[src/rtl/sdram_arb_pkg.sv]
// -----------------------------------------------------------------------------
// sdram_arb_pkg
// Shared types and helpers for the SDRAM command arbiter.
//   arb_state_t  : arbiter FSM states (IDLE, ISSUE)
//   NumPortsMax  : largest supported requester count
//   TagWidth     : bits needed to name any requester (also the tag FIFO width)
//   rr_pick()    : round-robin selection starting one past the last winner
// -----------------------------------------------------------------------------
package sdram_arb_pkg;

    localparam int NumPortsMax = 4;
    localparam int TagWidth    = $clog2(NumPortsMax);

    typedef enum logic {
        IDLE  = 1'b0,
        ISSUE = 1'b1
    } arb_state_t;

    // Scan eligible ports starting at rr_ptr+1 (mod num_ports) and return the
    // first one found. The caller only uses the result when eligible is non-zero.
    function automatic logic [TagWidth-1:0] rr_pick(
        input logic [NumPortsMax-1:0] eligible,
        input logic [TagWidth-1:0]    rr_ptr,
        input int                     num_ports
    );
        logic [TagWidth-1:0] pick;
        logic [TagWidth-1:0] idx;
        logic                found;
        pick  = '0;
        idx   = '0;
        found = 1'b0;
        for (int k = 1; k <= NumPortsMax; k++) begin
            if (k <= num_ports) begin
                idx = TagWidth'((int'(rr_ptr) + k) % num_ports);
                if (!found && eligible[idx]) begin
                    pick  = idx;
                    found = 1'b1;
                end
            end
        end
        return pick;
    endfunction

endpackage

[src/rtl/sdram_arb_tag_fifo.sv]
// -----------------------------------------------------------------------------
// sdram_arb_tag_fifo
// Small synchronous FIFO remembering which requester issued each outstanding
// read, so returning read data can be steered back in order.
// Ports:
//   clk, rst_   : clock, asynchronous active-low reset (empties the FIFO)
//   push, din   : enqueue din
//   pop, dout   : dequeue; dout shows the oldest entry while not empty
//   full, empty : occupancy flags
// A push and a pop on the same edge both take effect, even when full.
// -----------------------------------------------------------------------------
module sdram_arb_tag_fifo #(
    parameter int Depth = 4,
    parameter int Width = 2
) (
    input  logic             clk,
    input  logic             rst_,
    input  logic             push,
    input  logic             pop,
    input  logic [Width-1:0] din,
    output logic [Width-1:0] dout,
    output logic             full,
    output logic             empty
);

    localparam int PtrWidth = (Depth > 1) ? $clog2(Depth) : 1;

    logic [Width-1:0]  mem [Depth];
    logic [PtrWidth-1:0] wr_ptr;
    logic [PtrWidth-1:0] rd_ptr;
    logic [PtrWidth:0]   count;
    logic                do_push;
    logic                do_pop;

    // A full FIFO still accepts a push when a pop frees a slot on the same edge.
    always_comb begin
        do_pop  = pop && !empty;
        do_push = push && (!full || do_pop);
        full    = (count == (PtrWidth+1)'(Depth));
        empty   = (count == '0);
        dout    = mem[rd_ptr];
    end

    // Pointers and occupancy; reset empties the FIFO without touching storage.
    always_ff @(posedge clk or negedge rst_) begin
        if (!rst_) begin
            wr_ptr <= '0;
            rd_ptr <= '0;
            count  <= '0;
        end else begin
            if (do_push) wr_ptr <= wr_ptr + 1'b1;
            if (do_pop)  rd_ptr <= rd_ptr + 1'b1;
            case ({do_push, do_pop})
                2'b10:   count <= count + 1'b1;
                2'b01:   count <= count - 1'b1;
                default: count <= count;
            endcase
        end
    end

    // Storage needs no reset: entries are only read between push and pop.
    always_ff @(posedge clk) begin
        if (do_push) mem[wr_ptr] <= din;
    end

endmodule

[src/rtl/sdram_cmd_arbiter.sv]
// -----------------------------------------------------------------------------
// sdram_cmd_arbiter
// Shares one SDRAM controller command port between NumPorts requesters.
// A winner is registered onto cmd* and held until cmdReady; reads remember
// their issuer in a tag FIFO so in-order read data goes back to the right port.
//
// Ports:
//   clk, rst_            : clock, asynchronous active-low reset
//   req_trigger/write    : per-port request and direction (held until req_ready)
//   req_addr/req_wdata   : per-port packed address / write data
//   req_ready            : per-port accept pulse (same cycle as cmdReady)
//   rsp_valid/rsp_data   : per-port read-data strobe, shared read data
//   cmdTrigger/cmdAddr/cmdWrite/cmdWriteData/cmdReady : controller command port
//   cmdReadData/cmdReadDataValid                      : controller read return
//   tag_err              : sticky, read data arrived with no outstanding read
//
// Build option: define SDRAM_ARB_FIXED_PRIO_EN for fixed priority (lowest
// eligible index wins); otherwise round-robin.
// -----------------------------------------------------------------------------
module sdram_cmd_arbiter
    import sdram_arb_pkg::*;
#(
    parameter int NumPorts  = 2,
    parameter int AddrWidth = 23,
    parameter int DataWidth = 16,
    parameter int TagDepth  = 4
) (
    input  logic                          clk,
    input  logic                          rst_,
    input  logic [NumPorts-1:0]           req_trigger,
    output logic [NumPorts-1:0]           req_ready,
    input  logic [NumPorts-1:0]           req_write,
    input  logic [NumPorts*AddrWidth-1:0] req_addr,
    input  logic [NumPorts*DataWidth-1:0] req_wdata,
    output logic [NumPorts-1:0]           rsp_valid,
    output logic [DataWidth-1:0]          rsp_data,
    input  logic                          cmdReady,
    output logic                          cmdTrigger,
    output logic [AddrWidth-1:0]          cmdAddr,
    output logic                          cmdWrite,
    output logic [DataWidth-1:0]          cmdWriteData,
    input  logic [DataWidth-1:0]          cmdReadData,
    input  logic                          cmdReadDataValid,
    output logic                          tag_err
);

    arb_state_t            state;
    logic [TagWidth-1:0]   grant;
    logic [TagWidth-1:0]   pick;
    logic [NumPorts-1:0]   eligible;
    logic                  tag_full;
    logic                  tag_empty;
    logic                  tag_push;
    logic                  tag_pop;
    logic [TagWidth-1:0]   tag_dout;
`ifndef SDRAM_ARB_FIXED_PRIO_EN
    logic [TagWidth-1:0]   rr_ptr;
`endif

    // A full tag FIFO only holds back reads; writes never need a tag.
    always_comb begin
        eligible = req_trigger & (req_write | {NumPorts{~tag_full}});
    end

`ifdef SDRAM_ARB_FIXED_PRIO_EN
    // Fixed priority: scanning downward leaves the lowest eligible index.
    always_comb begin
        pick = '0;
        for (int i = NumPorts - 1; i >= 0; i--) begin
            if (eligible[i]) pick = TagWidth'(i);
        end
    end
`else
    // Round-robin: start one past the port that won last.
    always_comb begin
        pick = rr_pick(NumPortsMax'(eligible), rr_ptr, NumPorts);
    end
`endif

    // Arbiter FSM: IDLE registers the winner onto the command port, ISSUE
    // holds it stable until the controller accepts it.
    always_ff @(posedge clk or negedge rst_) begin
        if (!rst_) begin
            state        <= IDLE;
            grant        <= '0;
            cmdTrigger   <= 1'b0;
            cmdAddr      <= '0;
            cmdWrite     <= 1'b0;
            cmdWriteData <= '0;
`ifndef SDRAM_ARB_FIXED_PRIO_EN
            rr_ptr       <= '0;
`endif
        end else begin
            case (state)
                IDLE: begin
                    if (|eligible) begin
                        grant        <= pick;
                        cmdAddr      <= req_addr[int'(pick)*AddrWidth +: AddrWidth];
                        cmdWrite     <= req_write[pick];
                        cmdWriteData <= req_wdata[int'(pick)*DataWidth +: DataWidth];
                        cmdTrigger   <= 1'b1;
                        state        <= ISSUE;
                    end
                end
                ISSUE: begin
                    if (cmdReady) begin
                        cmdTrigger <= 1'b0;
`ifndef SDRAM_ARB_FIXED_PRIO_EN
                        rr_ptr     <= grant;
`endif
                        state      <= IDLE;
                    end
                end
                default: state <= IDLE;
            endcase
        end
    end

    // The accept pulse mirrors cmdReady combinationally so the requester can
    // move on right after the accepting edge. Accepted reads record their issuer.
    always_comb begin
        req_ready = '0;
        if (state == ISSUE && cmdReady) req_ready = NumPorts'(1) << grant;
        tag_push = (state == ISSUE) && cmdReady && !cmdWrite;
        tag_pop  = cmdReadDataValid && !tag_empty;
    end

    // Read return: one registered cycle from controller data to the issuer.
    // Data with no outstanding tag is dropped and flagged until reset.
    always_ff @(posedge clk or negedge rst_) begin
        if (!rst_) begin
            rsp_valid <= '0;
            rsp_data  <= '0;
            tag_err   <= 1'b0;
        end else begin
            rsp_valid <= '0;
            if (tag_pop) begin
                rsp_valid <= NumPorts'(1) << tag_dout;
                rsp_data  <= cmdReadData;
            end
            if (cmdReadDataValid && tag_empty) tag_err <= 1'b1;
        end
    end

    sdram_arb_tag_fifo #(
        .Depth (TagDepth),
        .Width (TagWidth)
    ) u_tag_fifo (
        .clk   (clk),
        .rst_  (rst_),
        .push  (tag_push),
        .pop   (tag_pop),
        .din   (grant),
        .dout  (tag_dout),
        .full  (tag_full),
        .empty (tag_empty)
    );

endmodule

[config.mk]
export PLATFORM = ihp-sg13g2
export DESIGN_NAME = sdram_cmd_arbiter
export DESIGN_NICKNAME = d
export VERILOG_FILES = /design/src/rtl/sdram_arb_pkg.sv /design/src/rtl/sdram_arb_tag_fifo.sv /design/src/rtl/sdram_cmd_arbiter.sv
export SDC_FILE = /design/constraint.sdc
export NUM_CORES = 1
export LEC_CHECK = 0
export BUFFER_PORTS_ARGS = -buffer_cell sg13g2_buf_2
export CAP_MARGIN = 20
export CORE_MARGIN = 20
export CORE_UTILIZATION = 52
export CTS_BUF_LIST = sg13g2_buf_8
export CTS_CLUSTER_DIAMETER = 200
export DETAILED_ROUTE_END_ITERATION = 12
export PLACE_DENSITY_LB_ADDON = 0.12
export RECOVER_POWER = 50
export REMOVE_ABC_BUFFERS = 1
export SLEW_MARGIN = 10
export SYNTH_ARGS = -nofsm -noshare
export SYNTH_HDL_FRONTEND = slang
export SYNTH_SLANG_ARGS = --single-unit
[constraint.sdc]
create_clock -name clk -period 1.7 [get_ports clk]
set_clock_uncertainty 0.2 [all_clocks]
set_input_delay 0 -clock clk [delete_from_list [all_inputs] [get_ports clk]]
set_output_delay 0 -clock clk [all_outputs]
set_load 0.005 [all_outputs]
# --- Word-level counts from Yosys, hierarchy flattened ---
# Memory sizes are Yosys's and may differ from the RTL's.
# Index checks and enable logic that the tools add are counted.
totals:
  memories: 1
  output_inout_bits: 62
  ram_bits: 8
  ff_bits: 71
classes:
  shifts: 4
  reduce_logical: 18
  eq_ne: 5
  multipliers: 1
  muxes: 20
  n_lt_le_gt_ge: 3
  bitwise: 6
  add_sub_neg: 6
memory_table:
  columns: ["name", "words", "width", "read_ports", "rd_clocked_by_memory_dff", "write_ports", "line", "source"]
  rows:
  - ["u_tag_fifo.mem", 4, 2, 1, 0, 1, "sdram_arb_tag_fifo.sv:28", "logic [Width-1:0] mem [Depth];"]
op_table:
  columns: ["op", "count"]
  rows:
  - ["$shiftx 46x8->23", 1]
  - ["$shiftx 32x7->16", 1]
  - ["$mux 1", 11]
  - ["$mux 2", 4]
  - ["$logic_and 1x1->1", 7]
  - ["$mul 2x5->7 const B", 1]
  - ["$lt 2x3->1 const B", 2]
  - ["$pmux 3 s2", 1]
  - ["$reduce_and 2->1", 3]
  - ["$add 2x1->2 const B", 2]
  - ["$bmux 1 s2", 2]
  - ["$logic_not 1->1", 4]
  - ["$ne 2x2->1 const B", 2]
  - ["$pmux 1 s2", 2]
  - ["$shl 1x2->2 const A", 2]
  - ["$add 3x1->3 const B", 1]
  - ["$eq 3x3->1 const B", 1]
  - ["$logic_not 3->1", 1]
  - ["$sub 3x1->3 const B", 1]
  - ["$add 1x1->1 const B", 2]
  - ["$and 1x1->1 const A", 2]
  - ["$and 2x2->2", 1]
  - ["$eq 2x1->1 const B", 1]
  - ["$eq 2x2->1 const B", 1]
  - ["6 further kinds", 7]

# --- Logic depth before layout (Yosys ltp) ---
# Gate-level depths: netlist (run 1).
logic_depth:
  word_depth: 12
  ltp_mapped: 8
  depth_no_buf: 4

# --- Cells and area by module ---
# A second synthesis (run 1) with hierarchy kept.
unflattened:
  cells_unflattened: 266
  area_unflattened_um2: 6725.8
by_module_without_submodules:
  columns: ["mod", "cells_per_inst", "instances", "area_each_um2"]
  rows:
  - ["sdram_cmd_arbiter", 200, 1, 5357.8]
  - ["sdram_arb_tag_fifo", 66, 1, 1368.0]

# --- Worst setup path after synthesis (run 1) ---
# No wires, ideal clock.
synth_timing:
  path_type: "reg-to-reg"
  start: "register u_tag_fifo.count[1]"
  end: "register cmdAddr[13]"
  path_buffers: 4
  setup_slack_ns: 0.469
  path_stages_with_launch: 9
  setup_time_ns: 0.128
  t_arrival_ns: 0.904
  required_time_ns: 1.372
  cell_sequence: "dfrbpq_1 > nor2_2 > buf_8 > a21o_1 > buf_2 > a21o_1 > buf_8 > buf_8 > a22oi_1"
synth_via:
  elab_chain_cells: 12
  elab_cells_between_ends: 17
  classes_between: "1 x mul; 1 x eq/ne; 1 x shift; 7 x mux; 3 x bitwise; 4 x reduce/logical"
synth_rtl:
  columns: ["item", "line", "source"]
  rows:
  - ["start, declared", "sdram_arb_tag_fifo.sv:31", "logic [PtrWidth:0] count;"]
  - ["start signal, assigned", "sdram_arb_tag_fifo.sv:54", "2'b10: count <= count + 1'b1;"]
  - ["start signal, assigned", "sdram_arb_tag_fifo.sv:55", "2'b01: count <= count - 1'b1;"]
  - ["start signal, assigned", "sdram_arb_tag_fifo.sv:56", "default: count <= count;"]
  - ["$eq 3x3->1 *", "sdram_arb_tag_fifo.sv:39", "full = (count == (PtrWidth+1)'(Depth));"]
  - ["$not 1->1 *", "sdram_cmd_arbiter.sv:62", "eligible = req_trigger & (req_write | {NumPorts{~tag_full}});"]
  - ["$or 2x2->2 *", "sdram_cmd_arbiter.sv:62", null]
  - ["$and 2x2->2 *", "sdram_cmd_arbiter.sv:62", null]
  - ["$bmux 1 s2", "sdram_arb_pkg.sv:35", "if (!found && eligible[idx]) begin"]
  - ["$mux 1 (implied by the code)", "sdram_arb_pkg.sv:35", null]
  - ["$mux 1", "sdram_arb_pkg.sv:35", null]
  - ["$logic_not 1->1", "sdram_arb_pkg.sv:35", null]
  - ["$logic_and 1x1->1", "sdram_arb_pkg.sv:35", null]
  - ["$mux 2", "sdram_arb_pkg.sv:35", null]
  - ["$mul 2x5->7", "sdram_cmd_arbiter.sv:98", "cmdAddr <= req_addr[int'(pick)*AddrWidth +: AddrWidth];"]
  - ["$shiftx 46x8->23", "sdram_cmd_arbiter.sv:98", null]
  - ["end signal, assigned", "sdram_cmd_arbiter.sv:98", null]
  - ["end, declared", "sdram_cmd_arbiter.sv:39", "output logic [AddrWidth-1:0] cmdAddr,"]
# Every way passes the cells marked *; elsewhere a longest branch is shown, timed or not. The select of a mux whose other input is x is not followed.
# A chain may end at the register's enable or synchronous reset.

# --- Worst setup path after layout (run 1) ---
layout_timing:
  start: "register u_tag_fifo.count[1]"
  end: "register cmdAddr[8]"
# Same word-level chain as after synthesis.

==> results of run 1 <==
==> sequential cells by signal, summed over array words and instances, names as in the netlist, 2 cells and up <==
signal and flops:
cmdAddr 23, cmdWriteData 16, rsp_data 16, u_tag_fifo.mem 4, u_tag_fifo.count 3, rsp_valid 2, u_tag_fifo.rd_ptr 2, u_tag_fifo.wr_ptr 2
==> layer usage <==
| metal | routed length [um] | global-route usage |
|---|---|---|
| Metal2 | 11100 | 0.293 |
| Metal3 | 8830 | 0.163 |
| Metal4 | 1290 | 0.00949 |
| Metal5 | 28 | 0 |
==> final timing paths <==
| check | startpoint | to | slack, ns |
|---|---|---|---|
| min | tag_err | tag_err | 0.08 |
| max reg2reg | u_tag_fifo.count[1] | cmdAddr[8] | 0.12 |
| max in group asynchronous | rst_ | cmdAddr[16] | 0.44 |
| min reg2reg | tag_err | tag_err | 0.08 |
| min in group asynchronous | rst_ | cmdWriteData[11] | 0.28 |
| max | u_tag_fifo.count[1] | cmdAddr[8] | 0.12 |
==> layout by cell type (no fill, tap or decap), types with 2 or more instances in the layout <==
cell type,count
a21o_1,5
a21oi_1,43
a221oi_1,40
a22oi_1,41
buf_1,134
buf_2,111
buf_8,19
dfrbpq_1,74
dlygate4sd3_1,101
inv_1,50
mux2_1,23
nand2_1,42
nand2b_1,2
nand3_1,3
nand3b_1,6
nor2_1,6
nor2b_1,4
nor3_1,3
o21ai_1,40
tiehi,4
xnor2_1,3
xor2_1,2
==> critical path: cells and delay by family, from the launching register on <==
family / cells / cell delay, ns
AO/OA/AOI/OAI: 3 / 0.57
AND/OR/NAND/NOR: 1 / 0.16
flip-flops: 1 / 0.22
buffers and inverters: 2 / 0.30
==> through the flow <==
stage | util | TNS [ns] | power [uW]
6_report | 0.785 | 0 | 6110
5_1_grt | 0.785 | 0 | 6390
4_1_cts | 0.792 | 0 | 6200
3_5_place_dp | 0.644 | 0 | 4840
3_3_place_gp | 0.644 | 0 | 4800
2_1_floorplan | - | -27.55 | 4020
==> logic make-up (layout without fill, tap and decap cells) <==
| logic type | count (synthesis) | in the layout | synth area share |
|---|---|---|---|
| xor+xnor | 5 | 5 | 0.00960 |
| simple gates | 73 | 73 | 0.0818 |
| compound gates | 171 | 171 | 0.247 |
| other cells | 1 | 4 | 0.000960 |
| buf+inv | 99 | 416 | 0.120 |
| mux | 24 | 24 | 0.0602 |
| flops | 74 | 74 | 0.479 |
==> area by class of cell <==
type | instances | area (um2) | share of cell area
multi-input combinational | 273 | 3020 | 0.274
sequential | 74 | 3630 | 0.328
tie | 4 | 29.0 | 0.00263
timing repair buffer | 349 | 3690 | 0.334
clock buffer | 17 | 401 | 0.0363
inverter | 44 | 240 | 0.0217
clock inverter | 6 | 32.7 | 0.00296
==> power breakdown <==
group,switching [uW],internal (uW)
clock,471,737
combinational,775,805
sequential,225,3090
==> what timing repair did <==
action	in CTS	in global routing
hold buffers	101	0
resized for setup	0	1
setup buffers	0	1
endpoints found under the hold margin	70	0
endpoints found under the setup margin	0	2
==> metrics.md, run 1 <==
| Metric | Value |
|---|---|
| Area share of the largest cell type after synthesis | 0.479 |
| Cells after Synth | 447 |
| RSZ-0062 raised after global routing | no |
| Setup violators final | 0 |
| Fmax | 0.633 GHz |
| Input/output buffers | 163 |
| Via count | 4687 |
| CP endpoint kind | register |
| Pins over their fanout limit | 1 |
| Post-place instance area | 9050 um2 |
| Detailed-router iteration count before antenna repair | 4 |
| Tap Count | 0 |
| Root buf cell | buf_8 |
| Seq/Total Area, Yosys | 0.479 |
| Wire per inst | 27.8 um |
| First-pass GRT wire length | 32.9 mm |
| Slowest library cell on the worst path | a21o_1 |
| DRT Wirelength | 21.3 mm |
| Share of cells above drive strength 1 | 0.179 |
| Fin nets | 865 |
| Pre-CTS WS | 0.135 ns |
| Post-route clock period utilization | 0.930 |
| Remaining antenna violation count after routing | 0 |
| Die Height | 161 um |
| Mapped Avg Cell Area | 16.9 um2 |
| Pins Over Slew Limit | 0 |
| Synth unique cells | 32 |
| Crit path setup slack, layout | 0.119 ns |
| Critical-path maximum fanout | 8 |
| Clock tree sinks | 74 |
| Worst Max-Slew Pin Slew | 0.262 ns |
| Status | finished with violations |
| Starting Density | 0.538 |
| Ys Warns | 1 |
| Slew HR | 0.896 |
| Drt drc | 0 |
| Die Wd | 161 um |
| Failing checks | max-fanout violations |
| Hold crit path type | reg -> reg |
| Clk Latency, worst-skew pair | 0.22 ns |
| Crit path time final | 1.58 ns |
| CTS tree | done |
| Drt first-iter violations | 408 |
| CP max stage delay | 0.23 ns |
| Total CTS buffers | 17 |
| Core area | 14100 um2 |
| Initial antenna violation count | 0 |
| H-tree levels | 4 |
| Worst r2r path cells | 6 |
| Total GRT Usage | 0.112 |
| Crit path DAT | 1.47 ns |
| Top_reg_cell synth | dfrbpq_1 |
| Synth area leader | dfrbpq_1 |
| FP Rows | 31 |
| Via-per-instance ratio | 6.11 |
| Synth top cells by count | 74 x dfrbpq_1, 44 x inv_1, 43 x a21oi_1, 42 x nand2_1, 41 x a22oi_1 |
| Final Non-Filler Cells | 767 |
| Largest net degree at the start of global routing | 17 |
| Dpl cells | 642 |
| Routability cong. | 0.573 |
| Final hold slack | 0.0819 ns |
| Critical Path RT | 1.59 ns |
| Peak VDD IR | 14.5 mV |
| P&R area growth vs syn | 45.9% |
| Number of diodes | 0 |
| GR Overflow Total | 0 |
| Die area | 25800 um2 |
| Final Hold Fails | 0 |
| Via count of the first global-routing pass | 4767 |
| Clk pin slew, worst setup/hold paths | 0.03 ns |
| Critical path, cell by cell | nor2_2, a21o_1, a21o_1, buf_8, buf_1, a22oi_1 |
| Max-cap violation count | 0 |
| Cell area after synthesis | 7560 um2 |
| CP most frequent cell | a21o_1 |
| Fillers | 590 |
| Max Buffers Root-to-Sink | 2 |
| I/O pin count | 164 |
| Post-DP HPWL | 15.2 mm |
| Top cells by area, synth | dfrbpq_1 48%, a221oi_1 7.7%, a22oi_1 5.9% |
| WHS Path Cells | 1 |
| Finished Cell Area | 11000 um2 |
| Critical path type | reg -> reg |
| Leak Pwr | 0.287 uW |
| Count leader, synth | dfrbpq_1 |
| Synth Register Bits | 74 |
| Pwr dens | 553 nW/um2 |
| Startpoint Class | register |
Note: power is estimated with default switching activity, not from simulation.
==> inputs of run 2 (changes only) <==
- CTS_BUF_LIST: sg13g2_buf_8 -> unset
==> run 2 against run 1 <==
  * The run still ends with max-fanout violations unresolved
  * Sequential power about the same
  * First-iteration DRC count is 4.2% lower
  * Wire length grew 3.3%
  * Flip-flop and latch count unchanged
  * Critical path depth grew 3
  * Worst setup slack got worse by 0.069 ns
  * Final cell count grew 1.7%
  * Count of clock-buffer cells in the layout stayed put
  * Utilization up 1.3 points
  * Combinational power is 5% higher
  * Worst hold slack worse by 0.061 ns
==> metrics.md, run 2 (synthesis results as in run 1) <==
| Metric | Value |
|---|---|
| Share of cells above drive strength 1 | 0.179 |
| Total power | 6190 uW |
| Fin nets | 878 |
| Critical path type | in -> reg |
| Core area | 14100 um2 |
| FP Rows | 31 |
| I/O pin count | 164 |
| Tap Count | 0 |
| Crit path setup slack, layout | 0.0501 ns |
| P&R area growth vs syn | 48.4% |
| Slowest library cell on the worst path | dlygate4sd3_1 |
| Leak Pwr | 0.280 uW |
| Routability cong. | 0.573 |
| Pint | 4670 uW |
| Slew HR | 0.899 |
| Crit path DAT | 1.63 ns |
| Starting Density | 0.538 |
| Final Hold Fails | 0 |
| Clk Latency, worst-skew pair | 0.33 ns |
| Initial antenna violation count | 0 |
| Number of diodes | 0 |
| Post-DP HPWL | 15.2 mm |
| RSZ-0062 raised after global routing | no |
| Clock network fraction of design power | 0.193 |
| Die Wd | 161 um |
| Wire per inst | 28.2 um |
| Remaining antenna violation count after routing | 0 |
| Die area | 25800 um2 |
| Critical-path maximum fanout | 8 |
| H-tree levels | 4 |
| Flop pwr share | 0.538 |
| Via count of the first global-routing pass | 4835 |
| Combinational Power Share | 0.268 |
| Status | finished with violations |
| Clock tree sinks | 74 |
| Critical path, cell by cell | dlygate4sd3_1, buf_2, buf_1, buf_2, nand2_1, a21oi_1, dlygate4sd3_1, a221oi_1, a22oi_1 |
| CP endpoint kind | register |
| Setup violators final | 0 |
| First-pass GRT wire length | 33.7 mm |
| Critical Path RT | 1.68 ns |
| Fmax | 0.606 GHz |
| Max FFs per register | 23 |
| Net Sw Power | 1520 uW |
| Max Buffers Root-to-Sink | 2 |
| Switching portion of total power | 0.245 |
| Top Registers | cmdAddr: 23 flops, cmdWriteData: 16 flops, rsp_data: 16 flops |
| Input/output buffers | 163 |
| Pins Over Slew Limit | 0 |
| Via-per-instance ratio | 6.02 |
| GR Overflow Total | 0 |
| Most frequent cells in the layout | 136 x buf_1, 112 x buf_2, 111 x dlygate4sd3_1, 74 x dfrbpq_1, 50 x inv_1 |
| Largest net degree at the start of global routing | 17 |
| Die Height | 161 um |
| Worst Max-Slew Pin Slew | 0.254 ns |
| Max-cap violation count | 0 |
| Largest register by flop count | cmdAddr |
| Clk pin slew, worst setup/hold paths | 0.04 ns |
| Failing checks | max-fanout violations |
| Final Util | 0.798 |
| Root buf cell | buf_4 |
| Startpoint Class | primary input |
| Total CTS buffers | 17 |
| Hold crit path type | in -> reg |
| Setup Total Neg Slack | 0 ns |
| Pre-CTS WS | 0.135 ns |
| Crit path time final | 1.65 ns |
| Total GRT Usage | 0.115 |
| Commonest non-fill, non-tap cell in the layout | buf_1 |
| Drt drc | 0 |
| CP max stage delay | 0.38 ns |
| DRT Wirelength | 22.0 mm |
| CTS tree | done |
| Post-route clock period utilization | 0.971 |
| Peak VDD IR | 12.8 mV |
| Detailed-router iteration count before antenna repair | 4 |
| Via count | 4696 |
| Final hold slack | 0.0210 ns |
| Pwr dens | 552 nW/um2 |
| Drt first-iter violations | 391 |
| R2R setup slack | 0.10 ns |
| Pins over their fanout limit | 1 |
## run 2: changes by cell type in the layout (fill, tap and decap cells not counted), sizes merged
cell / before / now
buf: 265 / 268
dlygate4sd3: 101 / 111
## run 2: path summary, 6_finish.rpt
| check | start | end | cells past startpoint |
|---|---|---|---|
| worst max register to register | u_tag_fifo.count[2] | cmdWriteData[8] | 6 |
| worst max-delay path | req_trigger[1] | cmdAddr[1] | 9 |
| min in group asynchronous | rst_ | cmdWriteData[11] | 2 |
| max in group asynchronous | rst_ | cmdAddr[16] | 4 |
| worst min register to register | tag_err | tag_err | 1 |
| worst min-delay path | req_addr[3] | cmdAddr[3] | 4 |
## run 2: final cells by class
type	count	area, um2
clock inverter	6	32.7
clock buffer	17	392
sequential	74	3630
inverter	44	240
multi-input combinational	273	3030
fill	571	2840
tie	4	29.0
timing repair buffer	362	3880
## run 2: per-stage QoR
| step | instance area [um2] | std cells |
|---|---|---|
| final | 11200 | 780 |
| after global placement | 9050 | 642 |
| after detailed placement | 9050 | 642 |
| after global routing | 11200 | 780 |
| after floorplan | 6910 | 395 |
| after CTS | 11300 | 776 |
## run 2: power groups by stage
stage | sequential (uW) | combinational [uW] | clock (uW)
2_1_floorplan | 3310 | 716 | 0
3_3_place_gp | 3330 | 1470 | 0
3_5_place_dp | 3340 | 1500 | 0
4_1_cts | 3320 | 1710 | 1210
5_1_grt | 3380 | 1820 | 1270
6_report | 3330 | 1660 | 1200
## run 2: critical path, delay by kind of cell
| kind | cells | cell delay, ns |
|---|---|---|
| AO/OA/AOI/OAI | 3 | 0.27 |
| buffers and inverters | 5 | 1.25 |
| AND/OR/NAND/NOR | 1 | 0.10 |
## run 2: metal layers
layer,wire length (um),vias to the layer above,track usage
Metal5,21,-,0
Metal2,11900,2208,0.302
Metal3,8930,159,0.165
Metal4,1130,4,0.00967
Metal1,-,2325,-
## run 2: timing repair
| action | CTS | global route |
|---|---|---|
| hold endpoints to repair | 98 | 0 |
| setup buffers | 0 | 4 |
| setup endpoints to repair | 0 | 4 |
| resized for setup | 0 | 4 |
| hold buffers | 111 | 0 |
==> inputs of run 3 (changes only) <==
==> constraint.sdc (replaced) <==
create_clock -name clk -period 1.7 [get_ports clk]
set_clock_uncertainty 0.2 [all_clocks]
set_input_delay 0.085 -clock clk [delete_from_list [all_inputs] [get_ports clk]]
set_output_delay 0.085 -clock clk [all_outputs]
set_load 0.005 [all_outputs]
==> run 3 against run 2 <==
  * The flow still finishes with violations (max-fanout violations)
  * Final cell count decreased by 2.1%
  * Via count decreased by 1.6%
  * Sequential power about the same
  * Largest power group unchanged
  * Clock power about the same
  * First-iteration DRC count shrank 23%
  * Largest cell class unchanged
==> metrics.md, run 3 (synthesis results as in run 1) <==
| Metric | Value |
|---|---|
| Pins over their fanout limit | 1 |
| Worst reg2reg startpoint | u_tag_fifo.count[1] |
| I/O pin count | 164 |
| Drt drc | 0 |
| Slew HR | 0.840 |
| Die area | 25800 um2 |
| Critical path, cell by cell | nor2_2, buf_1, buf_1, buf_1, a21oi_1, a221oi_1, a22oi_1 |
| Root buf cell | buf_4 |
| Via count | 4619 |
| Critical Path RT | 1.70 ns |
| Total GRT Usage | 0.110 |
| Fmax | 0.648 GHz |
| Pwr dens | 556 nW/um2 |
| Drt first-iter violations | 300 |
| Remaining antenna violation count after routing | 0 |
| Hold path start | req_trigger[0] |
| Final Hold Fails | 0 |
| Clk Latency, worst-skew pair | 0.33 ns |
| Share of cells above drive strength 1 | 0.174 |
| Hold crit path type | in -> reg |
| Largest register by flop count | cmdAddr |
| Top Registers | cmdAddr: 23 flops, cmdWriteData: 16 flops, rsp_data: 16 flops |
| DRT Wirelength | 21.2 mm |
| Setup violators final | 0 |
| Critical path type | reg -> reg |
| P&R area growth vs syn | 45.3% |
| Input/output buffers | 163 |
| DR WL Metal4 | 1.27 mm |
| Post-route clock period utilization | 0.908 |
| Max-cap violation count | 0 |
| Fin nets | 862 |
| Wire per inst | 27.8 um |
| Initial antenna violation count | 0 |
| CP max stage delay | 0.22 ns |
| Startpoint Class | register |
| Max FFs per register | 23 |
| Number of diodes | 0 |
| Final Non-Filler Cells | 764 |
| Failing checks | max-fanout violations |
| Total power | 6110 uW |
| Critical-path maximum fanout | 8 |
| H-tree levels | 4 |
| Wire length on Metal3 | 8.84 mm |
| Cts repair resizes | 0 |
| FP Rows | 31 |
| Metal2 WL | 11.1 mm |
| CP endpoint kind | register |
| Pins Over Slew Limit | 0 |
| Die Height | 161 um |
| Tap Count | 0 |
| Total CTS buffers | 17 |
| Commonest non-fill, non-tap cell in the layout | buf_1 |
| Crit path DAT | 1.55 ns |
| Post-DP HPWL | 15.0 mm |
| Leak Pwr | 0.294 uW |
| Starting Density | 0.538 |
| R2R setup slack | 0.16 ns |
| Worst Max-Slew Pin Slew | 0.402 ns |
| Setup bufs post-CTS | 0 |
| Largest net degree at the start of global routing | 17 |
| Setup crit start | u_tag_fifo.count[1] |
| Detailed-router iteration count before antenna repair | 5 |
| RSZ-0062 raised after global routing | no |
| CP most frequent cell | buf_1 |
| GR Overflow Total | 0 |
| First-pass GRT wire length | 32.3 mm |
| CTS tree | done |
| Clk pin slew, worst setup/hold paths | 0.03 ns |
| Status | finished with violations |
| Dpl cells | 640 |
| Max Buffers Root-to-Sink | 2 |
| Die Wd | 161 um |
| Core area | 14100 um2 |
| Via-per-instance ratio | 6.05 |
| Routability cong. | 0.574 |
| Slowest library cell on the worst path | dfrbpq_1 |
| Clock tree sinks | 74 |
| Crit path time final | 1.54 ns |
| Via count of the first global-routing pass | 4725 |
| Peak VDD IR | 13.5 mV |
| Most frequent cells in the layout | 135 x buf_1, 107 x buf_2, 101 x dlygate4sd3_1, 74 x dfrbpq_1, 50 x inv_1 |
run 3: where the power goes:
part,total [uW],switching (uW),internal [uW]
Sequential,3320,231,3090
Clock,1200,482,719
Combinational,1580,779,805
run 3: layout make-up:
class | count | area [um2]
Fill cell | 573 | 3070
Sequential cell | 74 | 3630
Multi-Input combinational cell | 273 | 3020
Inverter | 44 | 240
Clock inverter | 6 | 32.7
Tie cell | 4 | 29.0
Clock buffer | 17 | 392
Timing Repair Buffer | 346 | 3650
run 3: what timing repair did:
item,CTS,global route
setup endpoints to repair,0,0
hold endpoints to repair,80,0
hold buffers,101,0
run 3: final timing paths:
check	cells after the start	end
max in group asynchronous	4	cmdAddr[7]
min in group asynchronous	2	cmdWriteData[2]
setup / recovery	7	cmdAddr[20]
hold reg to reg	1	tag_err
setup reg to reg	7	cmdAddr[20]
hold / removal	5	state
run 3: worst max-delay path, delay by kind of cell, from the launching register on:
kind,cells,cell delay (ns)
simple gates,1,0.11
compound gates,3,0.34
buf+inv,3,0.54
flops,1,0.22
run 3: metrics by stage:
| stage | hold slack (ns) | instance area, um2 | TNS, ns | utilization | worst slack (ns) |
|---|---|---|---|---|---|
| after CTS | 0.00471 | 11100 | 0 | 0.790 | 0.160 |
| final | 0.0191 | 11000 | 0 | 0.782 | 0.157 |
| after floorplan | -0.0319 | 6910 | -27.55 | - | -0.723 |
| after global placement | 0.0627 | 9030 | 0 | 0.642 | 0.181 |
| after global routing | 0.0165 | 11000 | 0 | 0.782 | 0.0468 |
| after detailed placement | 0.0661 | 9030 | 0 | 0.642 | 0.150 |
run 3: metal layers:
layer,track usage,up-vias,part of all wire
Metal3,0.157,187,0.42
Metal1,-,2284,-
Metal5,0,-,0
Metal4,0.00985,0,0.060
Metal2,0.290,2148,0.52
